$ cat config.mk
export PLATFORM = ihp-sg13g2
export DESIGN_NAME = rv_inst_encoder
export DESIGN_NICKNAME = d
export VERILOG_FILES = /design/src/rtl/rv_inst_encoder_pkg.sv /design/src/rtl/rv_sync_fifo.sv /design/src/rtl/rv_inst_encoder.sv
export SDC_FILE = /design/constraint.sdc
export NUM_CORES = 1
export LEC_CHECK = 0
export ABC_CLOCK_PERIOD_IN_PS = 1300
export BUFFER_PORTS_ARGS = -buffer_cell sg13g2_buf_4
export CAP_MARGIN = 15
export CORE_AREA = 20 20 150 153
export DETAILED_ROUTE_END_ITERATION = 8
export DIE_AREA = 0 0 170 173
export GPL_TIMING_DRIVEN = 0
export PLACE_DENSITY_LB_ADDON = 0.15
export SYNTH_ARGS = -nofsm -noshare
export SYNTH_HDL_FRONTEND = slang
export SYNTH_SLANG_ARGS = --single-unit
export TNS_END_PERCENT = 100
$ cat constraint.sdc
create_clock -name clk -period 1.3 [get_ports clk]
set_clock_uncertainty 0.1 [all_clocks]
set_input_delay 0 -clock clk [delete_from_list [all_inputs] [get_ports clk]]
set_output_delay 0 -clock clk [all_outputs]
set_load 0.005 [all_outputs]
$ cat src/rtl/rv_inst_encoder_pkg.sv
// Shared RV32I field layouts, opcode/funct3 constants and command op encoding.
// Used by the encoder and the decoders, so both sides agree on the bit positions.
package rv_inst_encoder_pkg;

  localparam logic [6:0] OPC_OP_IMM = 7'b0010011;
  localparam logic [6:0] OPC_LOAD   = 7'b0000011;
  localparam logic [6:0] OPC_STORE  = 7'b0100011;
  localparam logic [6:0] OPC_LUI    = 7'b0110111;
  localparam logic [6:0] OPC_JALR   = 7'b1100111;

  localparam logic [2:0] F3_ADDI = 3'b000;
  localparam logic [2:0] F3_LW   = 3'b010;
  localparam logic [2:0] F3_SW   = 3'b010;
  localparam logic [2:0] F3_JALR = 3'b000;

  typedef enum logic [2:0] {
    OP_ADDI = 3'd0,
    OP_LW   = 3'd1,
    OP_SW   = 3'd2,
    OP_LUI  = 3'd3,
    OP_JALR = 3'd4
  } cmd_op_t;

  typedef struct packed {
    logic [11:0] imm;
    logic [4:0]  rs1;
    logic [2:0]  funct3;
    logic [4:0]  rd;
    logic [6:0]  opcode;
  } i_type_t;

  typedef struct packed {
    logic [6:0]  imm_hi;
    logic [4:0]  rs2;
    logic [4:0]  rs1;
    logic [2:0]  funct3;
    logic [4:0]  imm_lo;
    logic [6:0]  opcode;
  } s_type_t;

  typedef struct packed {
    logic [19:0] imm;
    logic [4:0]  rd;
    logic [6:0]  opcode;
  } u_type_t;

  typedef struct packed {
    logic        err;
    logic        last;
    logic [31:0] inst;
  } out_word_t;

  // True when v is the sign extension of a 12-bit value.
  function automatic logic fits_simm12(input logic [31:0] v);
    return (&v[31:11]) | (~|v[31:11]);
  endfunction

endpackage

$ cat src/rtl/rv_sync_fifo.sv
// Synchronous FIFO, WIDTH x DEPTH. Data is visible at the head one cycle after push, with no bypass.
// Backpressure: full_o blocks pushes; pop_dat_o reads as zero while empty.
module rv_sync_fifo #(
  parameter int WIDTH = 34,
  parameter int DEPTH = 2
) (
  input  logic             clk,
  input  logic             rst,
  input  logic             push_i,
  input  logic [WIDTH-1:0] push_dat_i,
  input  logic             pop_i,
  output logic [WIDTH-1:0] pop_dat_o,
  output logic             full_o,
  output logic             empty_o
);

  localparam int AW = $clog2(DEPTH);

  logic [AW:0]      wr_ptr_q, rd_ptr_q;
  logic [WIDTH-1:0] mem_q [DEPTH];
  logic             do_push, do_pop;

  assign empty_o   = (wr_ptr_q == rd_ptr_q);
  assign full_o    = (wr_ptr_q[AW] != rd_ptr_q[AW]) && (wr_ptr_q[AW-1:0] == rd_ptr_q[AW-1:0]);
  assign do_push   = push_i && !full_o;
  assign do_pop    = pop_i && !empty_o;
  assign pop_dat_o = empty_o ? '0 : mem_q[rd_ptr_q[AW-1:0]];

  always_ff @(posedge clk or posedge rst) begin
    if (rst) begin
      wr_ptr_q <= '0;
      rd_ptr_q <= '0;
    end else begin
      if (do_push) wr_ptr_q <= wr_ptr_q + 1'b1;
      if (do_pop)  rd_ptr_q <= rd_ptr_q + 1'b1;
    end
  end

  always_ff @(posedge clk) begin
    if (do_push) mem_q[wr_ptr_q[AW-1:0]] <= push_dat_i;
  end

endmodule

$ cat src/rtl/rv_inst_encoder.sv
// Encodes commands into RV32I words through an output FIFO; first word appears the cycle after accept.
// cmd_rdy drops while the FIFO is full or a low word is pending; RVB_LI_EXPAND_EN enables LUI+ADDI li expansion.
module rv_inst_encoder
  import rv_inst_encoder_pkg::*;
#(
  parameter int FIFO_DEPTH = 2
) (
  input  logic        clk,
  input  logic        rst,
  input  logic        cmd_vld,
  output logic        cmd_rdy,
  input  logic [2:0]  cmd_op,
  input  logic [4:0]  cmd_rd,
  input  logic [4:0]  cmd_rs1,
  input  logic [4:0]  cmd_rs2,
  input  logic [31:0] cmd_imm,
  output logic        out_vld,
  input  logic        out_rdy,
  output logic [31:0] out_inst,
  output logic        out_err,
  output logic        out_last
);

  localparam out_word_t ERR_WORD = '{err: 1'b1, last: 1'b1, inst: 32'h0};

  cmd_op_t   op;
  logic      imm_ok;
  logic      enc_err;
  logic      cmd_acc;
  logic      in_idle;
  logic      fifo_full, fifo_empty;
  logic      push_vld;
  i_type_t   i_w;
  s_type_t   s_w;
  u_type_t   u_w;
  logic [31:0] enc;
  out_word_t word0;
  out_word_t push_dat;
  out_word_t head;

  assign op      = cmd_op_t'(cmd_op);
  assign imm_ok  = fits_simm12(cmd_imm);
  assign cmd_rdy = !rst && in_idle && !fifo_full;
  assign cmd_acc = cmd_vld && cmd_rdy;

  always_comb begin
    i_w     = '{imm: cmd_imm[11:0], rs1: cmd_rs1, funct3: F3_ADDI, rd: cmd_rd, opcode: OPC_OP_IMM};
    s_w     = '{imm_hi: cmd_imm[11:5], rs2: cmd_rs2, rs1: cmd_rs1, funct3: F3_SW,
                imm_lo: cmd_imm[4:0], opcode: OPC_STORE};
    u_w     = '{imm: cmd_imm[31:12], rd: cmd_rd, opcode: OPC_LUI};
    enc     = '0;
    enc_err = 1'b1;
    case (op)
      OP_ADDI: begin
        enc     = i_w;
        enc_err = !imm_ok;
      end
      OP_LW: begin
        i_w.funct3 = F3_LW;
        i_w.opcode = OPC_LOAD;
        enc        = i_w;
        enc_err    = !imm_ok;
      end
      OP_JALR: begin
        i_w.funct3 = F3_JALR;
        i_w.opcode = OPC_JALR;
        enc        = i_w;
        enc_err    = !imm_ok;
      end
      OP_SW: begin
        enc     = s_w;
        enc_err = !imm_ok;
      end
      OP_LUI: begin
        enc     = u_w;
        enc_err = (cmd_imm[11:0] != 12'h0);
      end
      default: begin
        enc     = '0;
        enc_err = 1'b1;
      end
    endcase
  end

`ifdef RVB_LI_EXPAND_EN
  typedef enum logic {S_IDLE, S_EMIT_LO} state_t;

  state_t      state_q;
  logic [31:0] lo_q, lo_d;
  logic [31:0] li_hi;
  logic        expand;
  u_type_t     hi_w;

  // Rounding the upper part compensates for the sign-extended ADDI low half.
  assign li_hi  = cmd_imm + 32'h800;
  assign expand = (op == OP_ADDI) && !imm_ok && (cmd_rs1 == 5'd0);
  assign hi_w   = '{imm: li_hi[31:12], rd: cmd_rd, opcode: OPC_LUI};
  assign lo_d   = i_type_t'('{imm: cmd_imm[11:0], rs1: cmd_rd, funct3: F3_ADDI,
                             rd: cmd_rd, opcode: OPC_OP_IMM});
  assign in_idle = (state_q == S_IDLE);

  always_comb begin
    word0 = enc_err ? ERR_WORD : '{err: 1'b0, last: 1'b1, inst: enc};
    if (expand) word0 = '{err: 1'b0, last: 1'b0, inst: hi_w};
  end

  assign push_vld = in_idle ? cmd_acc : !fifo_full;
  assign push_dat = in_idle ? word0 : '{err: 1'b0, last: 1'b1, inst: lo_q};

  always_ff @(posedge clk or posedge rst) begin
    if (rst) begin
      state_q <= S_IDLE;
      lo_q    <= '0;
    end else begin
      case (state_q)
        S_IDLE: begin
          if (cmd_acc && expand) begin
            lo_q    <= lo_d;
            state_q <= S_EMIT_LO;
          end
        end
        S_EMIT_LO: begin
          if (!fifo_full) state_q <= S_IDLE;
        end
        default: state_q <= S_IDLE;
      endcase
    end
  end
`else
  assign in_idle  = 1'b1;
  assign word0    = enc_err ? ERR_WORD : '{err: 1'b0, last: 1'b1, inst: enc};
  assign push_vld = cmd_acc;
  assign push_dat = word0;
`endif

  rv_sync_fifo #(
    .WIDTH ($bits(out_word_t)),
    .DEPTH (FIFO_DEPTH)
  ) u_fifo (
    .clk        (clk),
    .rst        (rst),
    .push_i     (push_vld),
    .push_dat_i (push_dat),
    .pop_i      (out_rdy),
    .pop_dat_o  (head),
    .full_o     (fifo_full),
    .empty_o    (fifo_empty)
  );

  assign out_vld  = !fifo_empty;
  assign out_inst = head.inst;
  assign out_err  = head.err;
  assign out_last = head.last;

endmodule

==> results of run 1 <==
==> per-layer routing <==
| layer | share of wire, % | up-vias | track usage [%] |
|---|---|---|---|
| Metal1 | - | 2272 | - |
| Metal2 | 52 | 2177 | 25.6 |
| Metal5 | 0 | - | 0 |
| Metal4 | 7.9 | 0 | 0.518 |
| Metal3 | 40 | 265 | 14.8 |
==> worst max path at each step <==
| stage | end | slack [ns] | depth (start not counted) |
|---|---|---|---|
| after CTS | u_fifo.mem_q[1][28] | -0.07 | 9 |
| after floorplan | u_fifo.mem_q[1][29] | 0.002 | 9 |
| final | u_fifo.mem_q[1][29] | -0.10 | 10 |
| after global routing | u_fifo.mem_q[1][20] | -0.17 | 10 |
| after global placement | u_fifo.mem_q[1][27] | -0.13 | 8 |
| after detailed placement | u_fifo.mem_q[1][29] | -0.59 | 11 |
==> cell type report <==
cell class	count	area (um2)	area share (%)
clock buffers	17	392	3.13
inverters	35	216	1.72
plain buffers	33	630	5.03
tie cells	63	457	3.65
clock inverters	14	76.2	0.608
flip-flops and latches	66	3240	25.9
repair buffers	216	3720	29.7
multi-input cells	356	3790	30.3
==> power groups by stage <==
| stage | Sequential, mW | Clock, mW | Combinational, mW |
|---|---|---|---|
| after detailed placement | 3.14 | 0 | 2.10 |
| after CTS | 3.13 | 1.64 | 3.61 |
| after floorplan | 3.12 | 0 | 1.12 |
| after global placement | 3.13 | 0 | 1.92 |
| final | 3.14 | 1.62 | 4.56 |
| after global routing | 3.15 | 1.72 | 4.78 |
==> sequential cells by signal, indices dropped and copies added, names as in the netlist <==
register / cells
u_fifo.rd_ptr_q: 2
u_fifo.wr_ptr_q: 2
u_fifo.mem_q: 62
==> metrics by stage <==
stage / setup TNS [ns] / worst slack [ns]
floorplan: 0 / 0.00177
global placement: -3.26 / -0.133
detailed placement: -23.85 / -0.594
CTS: -1.34 / -0.0723
global route: -9.65 / -0.167
finish: -3.71 / -0.103
==> cell usage after synthesis (5+ instances only) <==
master    instances  area share [%]
nor2_1           46             4.5
nand4_1           5            0.73
a21oi_1          55             6.7
o21ai_1          58             7.1
buf_1            22             2.2
mux2_2           11             3.0
nor4_1            7             1.0
a21o_1           28             4.8
nor3_1           16             2.0
dfrbpq_1         66              44
buf_2             5            0.61
nand2_1          41             4.0
buf_4            10             2.0
mux2_1           15             3.7
nor2b_1          27             3.3
nand3_1          12             1.5
inv_1            34             2.5
==> worst min-delay path, cell delays in order <==
cell	delay, ns
buf_4	0.06
nand2_1	0.13
o21ai_1	0.09
o21ai_1	0.04
a21o_1	0.06
==> logic make-up after synthesis <==
family	after synthesis
AND/OR/NAND/NOR	176
AO/OA/AOI/OAI	149
buffers and inverters	74
flip-flops	66
multiplexers	26
XOR/XNOR	5
other	2
==> what timing repair did <==
action,CTS,global route
pin swaps,17,23
setup endpoints to repair,94,95
resized for setup,133,68
setup buffers,24,27
hold endpoints to repair,60,2
hold buffers,52,1
==> results by stage, run 1 <==
Hold path:
- The path class of the lowest-slack min-delay path is in2reg.
- The sink of the worst hold path is u_fifo.mem_q[1][9].
- The number of stages on the worst hold path is 5.
- The launch instance of the worst min-delay path is cmd_vld.

Drt:
- The routed design has ~23 mm of wire.
- The routed length on Metal4 is 1.81 mm.
- The detail-routed net length per standard cell is just under 30 um.
- The number of iterations in the first detailed-routing pass is 5.
- The routed length on Metal2 is between 10 and 15 mm.
- After detailed routing, the Metal3 layer carries just over 9 mm of wire.
- After detailed routing, the number of vias per cell comes to 5.89.
- The count of unresolved DRC violations after routing is 0.
- The count of routing violations after the opening detailed-route iteration is 347.
- Across all layers, the routed design uses approximately 4.7k vias.
- The count of nets left with antenna violations once routing finished came out at 0.

Layout:
- The area added between synthesis and finish is 69.0%.
- The share of the core filled with cells is 75.2%.
- The finished cells cover between 0.01 and 0.015 mm2.
- The net count of the finished layout is 842.
- The library cell used most frequently in the layout, excluding fill and tap cells, is buf_4.
- Once layout is complete, the cells apart from fillers number 800.
- The fraction of final layout cells sized beyond drive strength 1 is a little under a third.
- The top cell types in the final layout, fill and taps aside, are buf_4 (90), dfrbpq_1 (62), tiehi (62).
- The count of antenna diodes in the layout is 0.
- The number of fillers in the final layout is 678.

Power and ir drop:
- Sequential cells burn around a third of the power.
- The design draws 9.31 mW.
- The analysis attributes to cell leakage a power of 403 nW.
- Dividing total power by cell area gives a power density of around 740 mW/mm2.
- The largest vdd supply drop is 0.0115 V.
- For this design the total switching power over the nets is roughly 2.6 mW.
- Net switching is between 20% and 30% of the power.
- The internal power of the cells totals 6.72 mW.
- The clock network accounts for between 10% and 20% of the total power.
- The share of power burned in combinational logic is 48.9%.

Critical path:
- The register-to-register setup slack is -0.10 ns.
- The worst register-to-register path begins at u_fifo.rd_ptr_q[0].
- The worst setup path category is reg2reg.
- The required time of the critical path is ~1.4 ns.
- The number of cells on the worst reg-to-reg path is 10.
- STA classifies the critical path endpoint as a flop.
- The slowest stage of the critical path belongs to the cell dfrbpq_2.
- In this design, the largest share of critical-path delay is due to buffers and inverters.
- The most critical setup path has its startpoint at u_fifo.rd_ptr_q[0].
- The arrival time reported for the critical path endpoint is roughly 1.5 ns.
- The end of the worst register-to-register path is u_fifo.mem_q[1][29].
- The number of buffers and inverters on the critical path is 5.
- The critical path goes through xnor2_1 -> a21o_1 -> buf_8 -> nor2_2 -> buf_8 -> buf_16 -> buf_16 -> buf_16 -> mux2_2 -> a21o_1.
- On the worst path, the slowest cell contributes a delay of around 0.20 ns.
- Of all nets on the critical path, the largest fanout is 5.
- By instance count, the cell type seen most on the critical path is buf_16.
- STA classifies the critical path startpoint as a flop.

Synthesis:
- The main combinational cell family by area after synthesis is simple AND/OR/NAND/NOR gates.
- Summing the areas of all compound-gate instances in the mapped netlist gives approximately a fifth of the synthesized area.
- After synthesis, the share of cell area in mux cells is 6.63%.
- The most used flip-flop cell after synthesis is dfrbpq_1.
- Counting flops and latches in the post-synthesis netlist gives 66.
- The area of the mapped netlist is 0.00741 mm2.
- The post-synthesis share of cell area spent on and, or, nand and nor gates is about 20%.
- The count of warnings emitted by yosys is 1.
- In this run the mean area of a mapped cell was between 10 and 15 um2.
- The number of distinct library cells after synthesis is 37.
- Synthesis produced a netlist whose cell count is approximately 500.
- The synthesized netlist devotes 0.979% of its cell area to XOR and XNOR gates.
- The share of synthesized area occupied by flip-flops and latches is 43.6%.

Place:
- Detailed placement finished with a half-perimeter wire length of around 15 mm.
- The number of input and output port buffers inserted is 86.
- The cell count after placement is around 670.
- After detailed placement, the total cell area comes to a little over 0.009 mm2.
- The congestion estimate from routability-driven global placement came to 0.533.

Die:
- The chip width is approximately 170 um.
- The well-tap cell count is 0.
- The die outline height is between 150 and 200 um.
- The core region is 0.0167 mm2.
- For this configuration, the core starts out at a cell density of 44.5%.
- The die area is around 0.029 mm2.
- 90 I/O pins were placed.
- The floorplan row count is 34.

Timing:
- The worst slack on hold paths is 0.0137 ns.
- The final worst setup slack is -0.103 ns.
- The max-fanout violation count is 1.
- Setup repair after global routing could not meet its margin everywhere.
- For the pin with the worst max-slew slack, the measured transition is approximately 0.27 ns.
- The relative slew slack is roughly nine tenths.
- After layout, the worst path uses 108% of the clock period.
- Based on the critical path, the design can be clocked at up to a little over 0.7 GHz.
- The number of hold-slack violations in the final timing report was 0.
- The count of pins over their slew limit is 0.
- The number of failing setup endpoints in the final timing report is 88.
- The final critical path time including I/O delays and setup is roughly 1.4 ns.

Global route:
- The global router's overall resource usage is roughly 9.9%.
- The global-route wire length before repair is ~32 mm.
- The total grt overflow is 0.
- The number of global-route vias before repair is roughly 4.6k.
- The initial antenna violation count is 0.
- Entering global routing, the biggest net connects 17 pins.

Clock tree:
- TritonCTS built the clock tree.
- The sink count of the clock tree is 66.
- The number of levels in the clock H-tree is 4.
- Clock tree synthesis inserted a total of 17 buffers.
- Clock-pin slew was measured on the worst setup and hold paths at roughly 0.040 ns.
- The root buffer cell chosen for the clock tree is buf_4.
- The deepest clock path buffer count is 2.
- The clock network latency to the later pin of the worst-skew pair is 0.34 ns.

Status:
- The final reports fail on fanout limit, setup timing.
- The flow ran to the end, but the final reports show violations.

Flow run:
- Across the run, the number of max-cap violations was 0.
No activity file was read; power rests on OpenSTA's default activity.
==> inputs of run 2 (changes only) <==
Settings changed: CORE_AREA 20 20 150 153 to 18 18 140 143, DIE_AREA 0 0 170 173 to 0 0 158 161.
==> results by stage, run 2 (same netlist as run 1, synthesis figures left out) <==
Status:
- The flow ran to the end, but the final reports show violations.
- The checks that failed: fanout limit, setup timing.

Hold path:
- The worst hold path begins at cmd_op[0].
- The path with the worst hold slack has its endpoint at u_fifo.mem_q[1][31].
- The path class of the lowest-slack min-delay path is in2reg.
- Counting instances, the worst hold path has a depth of 6.

Critical path:
- In this run the critical register-to-register path is launched from u_fifo.rd_ptr_q[0].
- The type of element launching the critical path is an input port.
- The arrival time reported for the critical path endpoint is ~1.6 ns.
- The end of the worst register-to-register path is u_fifo.mem_q[1][2].
- STA puts the critical path data required time at 1.41 ns.
- STA classifies the critical path endpoint as a flop.
- The maximum fanout along the worst path is 8.
- The depth of the worst register-to-register path is 10.
- The worst setup path category is in2reg.
- The register-to-register setup slack is -0.15 ns.

Timing:
- The worst path uses 115% of the clock period.
- The count of pins over their slew limit is 0.
- The final critical path time including I/O delays and setup is around 1.5 ns.
- The actual transition at the worst max-transition pin is approximately 0.32 ns.
- The setup TNS after final layout is -7.54 ns.
- The number of hold-slack violations in the final timing report was 0.
- Setup repair after global routing could not meet its margin everywhere.
- The max-fanout violation count is 1.
- The number of failing setup endpoints in the final timing report is 84.
- The worst slack on hold paths is about 0.069 ns.
- Derived from the worst setup path, the maximum achievable clock frequency is 0.668 GHz.
- In the post-route analysis, the smallest setup slack over all paths is -0.197 ns.
- The relative slew slack is just under 90%.

Clock tree:
- The number of buffers inserted during clock tree synthesis is 17.
- The clock network latency to the later pin of the worst-skew pair is ~0.34 ns.
- The clock root buffer is buf_4.
- The deepest clock path buffer count is 2.
- TritonCTS built the clock tree.
- The sink count of the clock tree is 66.
- The number of levels in the clock H-tree is 4.
- The clock-pin transition on the worst setup and hold timing paths is ~0.040 ns.

Layout:
- The flip-flop count of the largest register after layout is 62.
- The count of antenna diodes in the layout is 0.
- The fraction of final layout cells sized beyond drive strength 1 is around 33%.
- Leaving out fill and tap cells, the most frequent cell in the layout is buf_4.
- Leaving out fill and tap cells, the most frequent cells in the layout are buf_4 (80), dfrbpq_1 (62), tiehi (62).
- The net count of the finished layout is around 850.
- The final cell count without fillers is ~800.
- Once layout is complete, the utilization of the core stands at 86.7%.
- The area added between synthesis and finish is 71.8%.

Power and ir drop:
- The sequential fraction of design power is roughly 33%.
- The static leakage is slightly below 300 nW.
- The internal power is between 6 and 7 mW.
- For this design the total switching power over the nets is approximately 2.7 mW.
- The largest vdd supply drop is approximately 0.018 V.
- The share of power burned in combinational logic is 49.3%.
- The share of total power dissipated in the clock network is 17.5%.
- The switching part of the total is between 20% and 30%.
- The power density of the placed cells is approximately 740 mW/mm2.

Place:
- The HPWL after detailed placement is between 10 and 15 mm.
- The cell count after placement is ~670.
- The number of input and output port buffers inserted is 86.
- The final estimated routing congestion in global placement is 0.535.

Die:
- In this run the vertical extent of the chip is 161 um.
- After floorplanning, the core was divided into 32 placement rows.
- The starting utilization of the core area is about half.
- The chip width is ~160 um.
- The floorplan step defined a die boundary enclosing between 0.02 and 0.03 mm2.
- The number of ports placed on the die boundary is 90.
- The area of the core region is roughly 0.015 mm2.
- The well-tap cell count is 0.

Flow run:
- The tool flagged a number of max-cap violations equal to 0.

Global route:
- Global routing used a little under an eighth of the available tracks across all layers.
- Entering global routing, the biggest net connects 17 pins.
- The number of global-route vias before repair is around 4.6k.
- Summed over all layers, the global routing overflow is 0.
- The initial antenna violation count is 0.
- The global-route wire length before repair is ~33 mm.

Drt:
- The first routing iteration left slightly below 600 violations.
- The number of iterations in the first detailed-routing pass is 5.
- The count of unresolved DRC violations after routing is 0.
- Across all layers, the routed design uses between 5k and 6k vias.
- The detail-routed net length per standard cell is 33.1 um.
- The number of routed nets with antenna violations is 0.
- The final layout contains routed wiring with a total length of between 20 and 30 mm.
- The via density per instance is between 6 and 7.
[run 2: changes by cell type in the layout (fill, tap and decap cells not counted), sizes merged]
cell,delta
dlygate4sd2,+2
buf,+2
[run 2: power by group through the flow]
stage | sequential [mW] | clock (mW) | combinational (mW)
2_1_floorplan | 3.12 | 0 | 1.12
3_3_place_gp | 3.13 | 0 | 1.90
3_5_place_dp | 3.14 | 0 | 2.09
4_1_cts | 3.13 | 1.63 | 2.97
5_1_grt | 3.15 | 1.74 | 4.83
6_report | 3.14 | 1.65 | 4.65
[run 2: worst max path at each step]
stage	startpoint	end	slack, ns	cells after the start
2_1_floorplan	u_fifo.rd_ptr_q[0]	u_fifo.mem_q[1][29]	0.002	9
3_3_place_gp	u_fifo.rd_ptr_q[0]	u_fifo.mem_q[1][26]	-0.12	8
3_5_place_dp	u_fifo.rd_ptr_q[0]	u_fifo.mem_q[1][29]	-0.61	11
4_1_cts	u_fifo.rd_ptr_q[0]	u_fifo.mem_q[1][29]	-0.07	10
5_1_grt	cmd_op[1]	u_fifo.mem_q[1][18]	-0.22	10
6_report	cmd_imm[23]	u_fifo.mem_q[1][20]	-0.20	8
[run 2: cell type report]
cell class / instances / area (um2)
Clock buffer: 17 / 392
Clock inverter: 14 / 76.2
Fill cell: 407 / 1960
Buffer: 34 / 655
Inverter: 35 / 198
Sequential cell: 66 / 3240
Multi-Input combinational cell: 356 / 3840
Timing Repair Buffer: 219 / 3870
Tie cell: 63 / 457
[run 2: metal layers]
| metal | global-route usage, % | vias up | wire length (um) |
|---|---|---|---|
| Metal4 | 1.21 | 17 | 3280 |
| Metal5 | 0 | - | 117 |
| Metal1 | - | 2292 | - |
| Metal3 | 16.6 | 471 | 9720 |
| Metal2 | 30.4 | 2391 | 13500 |
[run 2: what timing repair did]
| item | 4_1_cts | 5_1_grt |
|---|---|---|
| resized for setup | 94 | 135 |
| hold buffers | 54 | 1 |
| setup buffers | 21 | 31 |
| endpoints found under the setup margin | 93 | 95 |
| endpoints found under the hold margin | 66 | 2 |
| pin swaps | 17 | 41 |
[run 2: metrics by stage]
step           area, um2  setup WS [ns]  power, mW
2_1_floorplan       7850        0.00177       4.24
3_3_place_gp        9100         -0.121       5.03
3_5_place_dp        9310         -0.605       5.23
4_1_cts            11500        -0.0708       7.73
5_1_grt            12700         -0.216       9.72
6_report           12700         -0.197       9.44
[run 2: worst max-delay path, cell delays in order]
cell and delay [ns]:
dlygate4sd3_1 0.40, nand4_1 0.21, nor4_2 0.32, a221oi_1 0.20, nand3b_1 0.18, buf_4 0.12
buf_16 0.08, o21ai_1 0.08
